`src/rtl/mul_acc.sv`:
```
`default_nettype none
// ============================================================================
// Module   : mul_acc
// Brief    : Pipelined signed multiply-accumulate stage. A registered
//            product stage feeds a saturating accumulator. The sum of each
//            period, together with a sticky overflow flag, is handed to the
//            consumer through a valid/ready output register.
// Revision : 1.0 - initial release
// ============================================================================
module mul_acc #(
  parameter int WIDTH_IN  = 8,
  parameter int WIDTH_ACC = 24
) (
  input  logic                 clk,
  input  logic                 rst,
  input  logic                 en_i,
  input  logic [WIDTH_IN-1:0]  a_i,
  input  logic [WIDTH_IN-1:0]  b_i,
  input  logic                 last_i,
  output logic                 in_ready_o,
  output logic [WIDTH_ACC-1:0] acc_o,
  output logic                 ovf_o,
  output logic                 acc_valid_o,
  input  logic                 acc_ready_i
);

  // Full-precision product width, and the accumulator width plus one guard
  // bit. The guard bit lets overflow be seen before the clamp.
  localparam int c_PROD_W = 2 * WIDTH_IN;
  localparam int c_SUM_W  = WIDTH_ACC + 1;
  localparam int c_EXT_W  = c_SUM_W - c_PROD_W;

  // Saturation limits of a WIDTH_ACC-bit two's complement value.
  localparam logic [WIDTH_ACC-1:0] c_ACC_MAX = {1'b0, {(WIDTH_ACC-1){1'b1}}};
  localparam logic [WIDTH_ACC-1:0] c_ACC_MIN = {1'b1, {(WIDTH_ACC-1){1'b0}}};

  // An accumulator narrower than the product would silently lose the
  // product's sign and magnitude, so refuse to build it.
  generate
    if (WIDTH_ACC < 2 * WIDTH_IN) begin : g_width_check
      $error("mul_acc: WIDTH_ACC must be at least 2*WIDTH_IN");
    end
  endgenerate

  // --------------------------------------------------------------------------
  // State
  // --------------------------------------------------------------------------
  // Stage 1: product register.
  logic [c_PROD_W-1:0]  r_p;
  logic                 r_p_last;
  logic                 r_p_valid;

  // Stage 2: running accumulator of the current period.
  logic [WIDTH_ACC-1:0] r_acc;
  logic                 r_ovf_acc;

  // Output register towards the consumer.
  logic [WIDTH_ACC-1:0] r_acc_out;
  logic                 r_ovf_out;
  logic                 r_acc_valid;

  // --------------------------------------------------------------------------
  // Combinational datapath and handshake
  // --------------------------------------------------------------------------
  logic signed [c_PROD_W-1:0] w_prod;
  logic [c_SUM_W-1:0]         w_acc_ext;
  logic [c_SUM_W-1:0]         w_p_ext;
  logic [c_SUM_W-1:0]         w_sum;
  logic                       w_clamp;
  logic [WIDTH_ACC-1:0]       w_sat;
  logic                       w_ovf_next;
  logic                       w_stall;
  logic                       w_accept;
  logic                       w_advance;
  logic                       w_load;
  logic                       w_drain;

  // Only a closing product needs the output register. It stalls the whole
  // pipe when the register still holds a result the consumer has not taken.
  // Products in the middle of a period never touch the output, so they
  // always flow.
  assign w_stall   = r_acc_valid && !acc_ready_i && r_p_valid && r_p_last;
  assign w_accept  = en_i && !w_stall;
  assign w_advance = r_p_valid && !w_stall;
  assign w_load    = w_advance && r_p_last;
  assign w_drain   = r_acc_valid && acc_ready_i;

  // Signed multiply at full 2*WIDTH_IN precision; it cannot overflow.
  assign w_prod = $signed(a_i) * $signed(b_i);

  // Both addends are sign-extended to one bit wider than the accumulator.
  // The wider sum is then exact.
  assign w_acc_ext = {r_acc[WIDTH_ACC-1], r_acc};
  assign w_p_ext   = {{c_EXT_W{r_p[c_PROD_W-1]}}, r_p};
  assign w_sum     = w_acc_ext + w_p_ext;

  // The sum leaves the representable range exactly when the guard bit and
  // the accumulator sign bit disagree. The guard bit then gives the true
  // sign, and so tells which limit to clamp to.
  assign w_clamp    = w_sum[c_SUM_W-1] ^ w_sum[WIDTH_ACC-1];
  assign w_sat      = w_clamp ? (w_sum[c_SUM_W-1] ? c_ACC_MIN : c_ACC_MAX)
                              : w_sum[WIDTH_ACC-1:0];
  assign w_ovf_next = r_ovf_acc | w_clamp;

  assign in_ready_o  = !w_stall;
  assign acc_o       = r_acc_out;
  assign ovf_o       = r_ovf_out;
  assign acc_valid_o = r_acc_valid;

  // --------------------------------------------------------------------------
  // Sequential logic
  // --------------------------------------------------------------------------
  // Stage 1: capture the product of each accepted operand pair. Hold while
  // stalled.
  always_ff @(posedge clk) begin
    if (rst) begin
      r_p       <= '0;
      r_p_last  <= 1'b0;
      r_p_valid <= 1'b0;
    end else if (!w_stall) begin
      r_p_valid <= w_accept;
      if (w_accept) begin
        r_p      <= w_prod;
        r_p_last <= last_i;
      end
    end
  end

  // Stage 2: fold the product into the running sum. The closing product
  // restarts the period from zero.
  always_ff @(posedge clk) begin
    if (rst) begin
      r_acc     <= '0;
      r_ovf_acc <= 1'b0;
    end else if (w_advance) begin
      if (r_p_last) begin
        r_acc     <= '0;
        r_ovf_acc <= 1'b0;
      end else begin
        r_acc     <= w_sat;
        r_ovf_acc <= w_ovf_next;
      end
    end
  end

  // Output register. A new result may replace one being drained on the same
  // edge, so back-to-back periods flow without a bubble.
  always_ff @(posedge clk) begin
    if (rst) begin
      r_acc_out   <= '0;
      r_ovf_out   <= 1'b0;
      r_acc_valid <= 1'b0;
    end else if (w_load) begin
      r_acc_out   <= w_sat;
      r_ovf_out   <= w_ovf_next;
      r_acc_valid <= 1'b1;
    end else if (w_drain) begin
      r_acc_valid <= 1'b0;
    end
  end

endmodule
`default_nettype wire

```
`config.mk`:
```
export PLATFORM = asap7
export DESIGN_NAME = mul_acc
export DESIGN_NICKNAME = d
export VERILOG_FILES = /design/src/rtl/mul_acc.sv
export SDC_FILE = /design/constraint.sdc
export NUM_CORES = 1
export LEC_CHECK = 0
export ABC_AREA = 1
export BUFFER_PORTS_ARGS = -buffer_cell BUFx2_ASAP7_75t_R
export CAP_MARGIN = 10
export CELL_PAD_IN_SITES_DETAIL_PLACEMENT = 0
export CELL_PAD_IN_SITES_GLOBAL_PLACEMENT = 1
export CORE_ASPECT_RATIO = 1.25
export CORE_MARGIN = 1.5
export CORE_UTILIZATION = 53
export CORNER = BC
export CTS_BUF_LIST = BUFx16f_ASAP7_75t_R
export CTS_CLUSTER_DIAMETER = 20
export CTS_CLUSTER_SIZE = 8
export DETAILED_ROUTE_END_ITERATION = 12
export PLACE_DENSITY_LB_ADDON = 0.2
export SYNTH_ARGS = -nofsm -noshare
export SYNTH_HDL_FRONTEND = slang
export SYNTH_SLANG_ARGS = --single-unit
```
`constraint.sdc`:
```
# times in ps, capacitances in fF
create_clock -name clk -period 640 [get_ports clk]
set_clock_uncertainty 5 [all_clocks]
set_input_delay 64 -clock clk [delete_from_list [all_inputs] [get_ports clk]]
set_output_delay 64 -clock clk [all_outputs]
set_load 2 [all_outputs]
```
# --- Word-level counts from Yosys, hierarchy flattened ---
# Cells that the tools add are included.
totals:
  ff_bits: 69
  inputBits: 21
  output_inout_bits: 27
  elab_cells: 30
op_classes:
  addsub: 1
  multipliers: 1
  muxes: 6
  bitwise_logic: 3
  n_reduce_logical: 11
op_table:
  columns: ["cell", "n"]
  rows:
  - ["2-to-1 mux 24 bit", 3]
  - ["adder 24 x 16 -> 25 bit", 1]
  - ["multiplier 8 x 8 -> 16 bit", 1]
  - ["logical AND 1 bit", 7]
  - ["2-to-1 mux 1 bit", 3]
  - ["logical NOT 1 bit", 2]
  - ["AND reduction 2 bit", 1]
  - ["nonzero test 2 bit", 1]
  - ["NOT 1 bit", 1]
  - ["bitwise OR 1 bit", 1]
  - ["bitwise XOR 1 bit", 1]

# --- Longest topological paths before layout ---
# Gate-level depths: netlist of the first run.
depth:
  word_depth: 8
  mapped_depth: 21
  mapped_depth_nobuf: 20

# --- Worst setup path after synthesis of the first run ---
# No wires, ideal clock.
synth_timing:
  kind: "input to register"
  from: "input port b_i[7]"
  to: "register r_p[14]"
  setup_time_ps: 15.4
  t_arrival_ps: 431.6
  required_ps: 619.6
  path_slack_ps: 188.1
  path_stages: 14
  path_buffers: 0
  cell_sequence: "INVx1 NOR2x1 FAx1 FAx1 FAx1 INVx1 FAx1 XNOR2x2 INVx1 NAND2x1 OAI21x1 AO221x1 XNOR2x2 AOI21x1"
synth_between:
  elab_chain_len: 1
synth_rtl:
  columns: ["item", "line_no", "rtl"]
  rows:
  - ["start, declared", "18", "input logic [WIDTH_IN-1:0] b_i,"]
  - ["multiplier 8 x 8 -> 16 bit", "89", "assign w_prod = $signed(a_i) * $signed(b_i);"]
  - ["end signal, assigned", "123", "r_p <= w_prod;"]
  - ["end, declared", "49", "logic [c_PROD_W-1:0] r_p;"]
# Every way passes these cells.
# A chain may end at the register's enable or synchronous reset.

# --- Worst setup path after layout of the first run ---
# Same ends and word-level chain as after synthesis.

==> flow_summary.yaml, run 1 <==
placement:
  dpl.cell_count: 966
  place.detailed.hpwl_mm: 1.41
  placed_area_um2: 102
  portBuffers: 47
  pre_cts_ws_ps: 148
  place_congestion: 0.526
routing:
  wl_m3_um: 909
  viasPerCell: 6.37
  wl_m4_um: 105
  firstDrtPassIters: 3
  drc: 0
  first_iter_violations: 106
  vias: 6260
  wl_m2_um: 619
  ant_nets: 0
  routed_wirelength_mm: 1.65
  wire_per_inst_um: 1.68
die:
  fp.dieW_um: 15.2
  start_util_pct: 53.6
  die_area_um2: 277
  die_y_um: 18.2
  num_rows: 56
  io_pins: 48
  core_um2: 184
cts:
  clkSinkCount: 69
  ctsRootBufferMaster: "BUFx16f"
  cts_tree: "done"
  clk_pin_slew_ps: 9
  ctsHtreeMaxLevel: 3
  numCtsBuffers: 9
  clk_latency_ps: 39
  hold_buffers: 0
  cts_resized: 0
  cts_buffer_depth: 2
  postCtsSetupBuffers: 0
worst_hold_path:
  hold_path_class: "flop to flop"
sta:
  final.setup.tns_ps: 0
  period_share_pct: 71.0
  slew-limit-headroom_pct: 51.5
  final-hold-violation-count: 0
  rsz0062_at_grt: "no"
  setup_violations: 0
  whs_ps: 30.2
  timing.final.ws_setup_ps: 186
  max_freq_ghz: 2.20
  min_period_ps: 454
  worst_slew_pin_slew_ps: 155
  finalMaxSlewViolations: 0
synthesis:
  synth_area_um2: 98.5
  synth_xor_xnor_area_share_pct: 13.4
  synthAdderAreaFrac_pct: 11.0
  syn_nets: 915
  synth_top_area_share_pct: 20.4
  ys_seq_area_share_pct: 20.4
  synthSimpleGateAreaFrac_pct: 23.0
  synth_most_common_cell: "INVx1"
  synth_compound_area_share_pct: 21.9
  ys_ff_latch: 69
  syn_area_per_cell_um2: 0.117
  synth_comb_area_leader: "simple AND/OR/NAND/NOR gates"
  synth.area.top_cells: "DFFHQNx1, FAx1, XOR2x2"
  synthTopCellsByCount: "INVx1, NOR2x1, AND2x2"
  yosysWarnings: 1
  yosysUniqueCellTypes: 39
  synthCells: 845
  async_reset_ff_share_pct: 0
  yosysTopAreaCell: "DFFHQNx1"
  synthFlopType: "DFFHQNx1"
layout:
  stdcell_area_um2: 106
  diodes: 0
  area_growth_pct: 7.37
  utilization_pct: 57.6
  drive_above_1_share_pct: 32.2
  nFillCells: 1020
  final_cells: 982
  fin_nets: 935
grt:
  grt_pass1_vias: 6251
  grt_max_degree: 28
  grt_overflow: 0
  grt_pass1_wl_mm: 2.83
  grt_usage_pct: 7.60
setup_path:
  crit_arrival_ps: 472
  endpoint_kind: "flop"
  cp_max_fo: 8
  path_class: "input pin to flop"
  cp.required_ps: 658
  start_kind: "input pin"
power:
  p_leak_nw: 73.1
  cellPowerDensity_nw_per_um2: 10400
  total_power_mw: 1.10
  peakVddDrop_uv: 4010
status:
  outcome: "finished clean"
job:
  drv_cap: 0
## registers in the layout, indices dropped and copies added (netlist names)
signal,count
r_ovf_acc,1
r_p_valid,1
acc_o,24
r_acc,24
acc_valid_o,1
ovf_o,1
r_p_last,1
r_p,16
## cells in the final DEF (no fill, tap or decap), types with 2 or more instances in the layout
master	count
BUFx16f	11
OAI21x1	36
XOR2x1	3
AO22x1	24
AND3x1	5
AO32x1	2
AND2x2	81
MAJx2	6
FAx1	49
XNOR2x2	22
INVx5	3
AOI21x1	38
AOI22x1	2
XOR2x2	57
AO221x1	2
AND2x4	2
OA21x2	29
INVx2	5
NAND2x1	63
NOR2x1	85
OR2x2	6
INVx1	148
BUFx2	47
OA211x2	4
NAND3x1	3
AO21x1	57
DFFHQNx1	69
## worst paths after layout
path	slack [ps]	start	end	depth (start not counted)
worst max-delay path	186	b_i[7]	r_p[14]	15
worst min-delay path	30	acc_o[18]	acc_o[18]	1
worst max register to register	205	r_p[15]	r_acc[12]	13
worst min register to register	30	acc_o[18]	acc_o[18]	1
## per-layer routing
layer  global-route usage [%]  vias up  share of wire [%]
M1                          -     2541                  -
M3                       17.4      198                 55
M4                       1.84       17                6.3
M2                       15.8     3504                 37
M5                       1.37        0                1.2
M7                          0        -                  0
M6                          0        0                  0
## worst max-delay path, cell delays in order
cell     delay (ps)
BUFx2            14
INVx1            30
NOR2x1           21
FAx1             49
FAx1             56
FAx1             42
INVx1            13
FAx1             61
XNOR2x2          36
INVx1             9
NAND2x1           8
OAI21x1          12
AO221x1          20
XNOR2x2          26
AOI21x1           8
## logic make-up after synthesis
family,Yosys count
AND/OR/NAND/NOR,251
AO/OA/AOI/OAI,197
buffers and inverters,191
XOR/XNOR,82
flip-flops,69
adder cells (fa/ha/maj),55
## power breakdown
group / switching, mW / internal (mW)
logic: 0.316 / 0.316
registers: 0.0299 / 0.203
clock network: 0.0787 / 0.159
total: 0.425 / 0.678
## final cells by class
class	instances	area, um^2	share of cell area (%)
clock inverter	5	0.350	0.331
tap	112	3.27	3.09
multi-input combinational	585	68.2	64.5
timing repair buffer	47	3.43	3.24
inverter	153	6.88	6.51
sequential	69	20.1	19.0
clock buffer	11	3.53	3.34
(Power assumes the default switching activity.)
==> run 2: changes to the inputs <==
CORE_UTILIZATION = 44   (was 53)
clock period = 375 ps   (was 640 ps; I/O delays follow)
==> run 2 against run 1 <==
Effect of this change:
- the run now ends with negative setup slack unresolved
- sequential power increased by 66%
- combinational power increased by 110%
- largest cell class unchanged
- power increased by 94%
- design area increased by 13%
- utilization decreased by 3.2 points
- critical path type unchanged
- via count increased by 6.1%
- sequential share of layout area decreased by 2.2 points
- largest power group unchanged
- sequential cell count unchanged
==> flow_summary.yaml, run 2 (same netlist as run 1, synthesis figures left out) <==
status:
  outcome: "complete, but fails checks"
  violations: "negative setup slack"
routing:
  wl_m2_um: 678
  wl_m3_um: 981
  wl_m4_um: 83
  ant_nets: 0
  routed_wirelength_mm: 1.79
  viasPerCell: 5.99
  first_iter_violations: 99
  firstDrtPassIters: 6
  wire_per_inst_um: 1.61
  drc: 0
  vias: 6640
grt:
  grt_max_degree: 27
  grt_pass1_vias: 6620
  grt_usage_pct: 6.95
  grt_pass1_wl_mm: 2.97
  grt_overflow: 0
die:
  io_pins: 48
  fp.dieW_um: 16.4
  die_area_um2: 323
  die_y_um: 19.7
  start_util_pct: 44.8
  core_um2: 220
  num_rows: 61
setup_path:
  path_class: "input pin to flop"
  crit_arrival_ps: 398
  endpoint_kind: "flop"
  start_kind: "input pin"
  cp_max_fo: 6
  cp.required_ps: 395
cts:
  hold_buffers: 0
  ctsHtreeMaxLevel: 3
  clk_latency_ps: 38
  clk_pin_slew_ps: 8
  cts_buffer_depth: 2
  numCtsBuffers: 9
  cts_tree: "done"
  clkSinkCount: 69
  ctsRootBufferMaster: "BUFx16f"
layout:
  utilization_pct: 54.4
  layout_common_cells: "INVx1, BUFx3, NOR2x1, AND2x2, DFFHQNx1"
  diodes: 0
  area_growth_pct: 21.4
  stdcell_area_um2: 120
  drive_above_1_share_pct: 41.7
  fin_nets: 1052
  final_common_cell: "INVx1"
sta:
  setup_violations: 3
  rsz0062_at_grt: "yes"
  final-hold-violation-count: 0
  timing.final.ws_setup_ps: -2.89
  slew-limit-headroom_pct: 51.9
  worst_slew_pin_slew_ps: 154
  period_share_pct: 101
  min_period_ps: 378
  finalMaxSlewViolations: 0
  max_freq_ghz: 2.65
power:
  total_power_mw: 2.14
  p_leak_nw: 86.9
  peakVddDrop_uv: 5790
  cellPowerDensity_nw_per_um2: 17900
placement:
  placed_area_um2: 112
  place.detailed.hpwl_mm: 1.56
  pre_cts_ws_ps: -59.3
  place_congestion: 0.540
  portBuffers: 47
worst_hold_path:
  hold_path_class: "input pin to flop"
job:
  drv_cap: 0
run 2: cell count changes in the layout (fill, tap and decap cells not counted), sizes merged:
cell  previous run  this run
BUF             58       175
run 2: worst paths after layout:
| check | cells past startpoint | end | start | slack [ps] |
|---|---|---|---|---|
| setup / recovery | 17 | r_p[14] | a_i[5] | -3 |
| hold / removal | 2 | r_p_last | last_i | 13 |
| setup reg to reg | 14 | r_acc[2] | r_acc[13] | 9 |
| hold reg to reg | 1 | acc_o[20] | acc_o[20] | 30 |
run 2: layout make-up:
type                    count  area [um^2]
clock buffers              11         3.53
clock inverters             5        0.335
fillers                  1173          100
inverters                 153         7.03
multi-input cells         585         69.2
flip-flops and latches     69         20.1
well taps                 122         3.56
repair buffers            164         15.7
run 2: layer usage:
metal	share of wire, %	global-route usage [%]	vias up
M3	55	16.0	176
M6	0	0	0
M2	38	14.3	3664
M5	2.3	1.59	0
M4	4.6	1.44	27
M1	-	-	2773
M7	0	0	-
run 2: power breakdown:
part | switching [mW] | internal, mW | leakage [nW]
registers | 0.0403 | 0.347 | 11.4
logic | 0.610 | 0.746 | 71.7
clock network | 0.132 | 0.270 | 3.80
run 2: worst max-delay path, stage by stage:
cell and delay [ps]:
BUFx6f 12, NAND2x2 10, FAx1 44, FAx1 37
INVx1 15, FAx1 30, INVx1 13, FAx1 54
AND2x2 25, INVx2 7, OA21x2 18, NAND2x1 6
AO22x2 20, OAI21x1 12, AO221x1 20, XNOR2x2 26
AOI21x1 8
run 2: through the flow:
| stage | instances | hold WS [ps] | setup TNS [ps] |
|---|---|---|---|
| global placement | 1080 | 29.9 | -291 |
| floorplan | 845 | 29.0 | -103 |
| detailed placement | 1080 | 30.2 | -335 |
| CTS | 1105 | 10.7 | 0 |
| global route | 1109 | 10.0 | -49.9 |
| finish | 1109 | 12.7 | -5.39 |
run 2: timing repair:
item,in CTS,in global routing
setup buffers,9,4
setup endpoints to repair,4,15
pin swaps,33,35
resized for setup,21,39
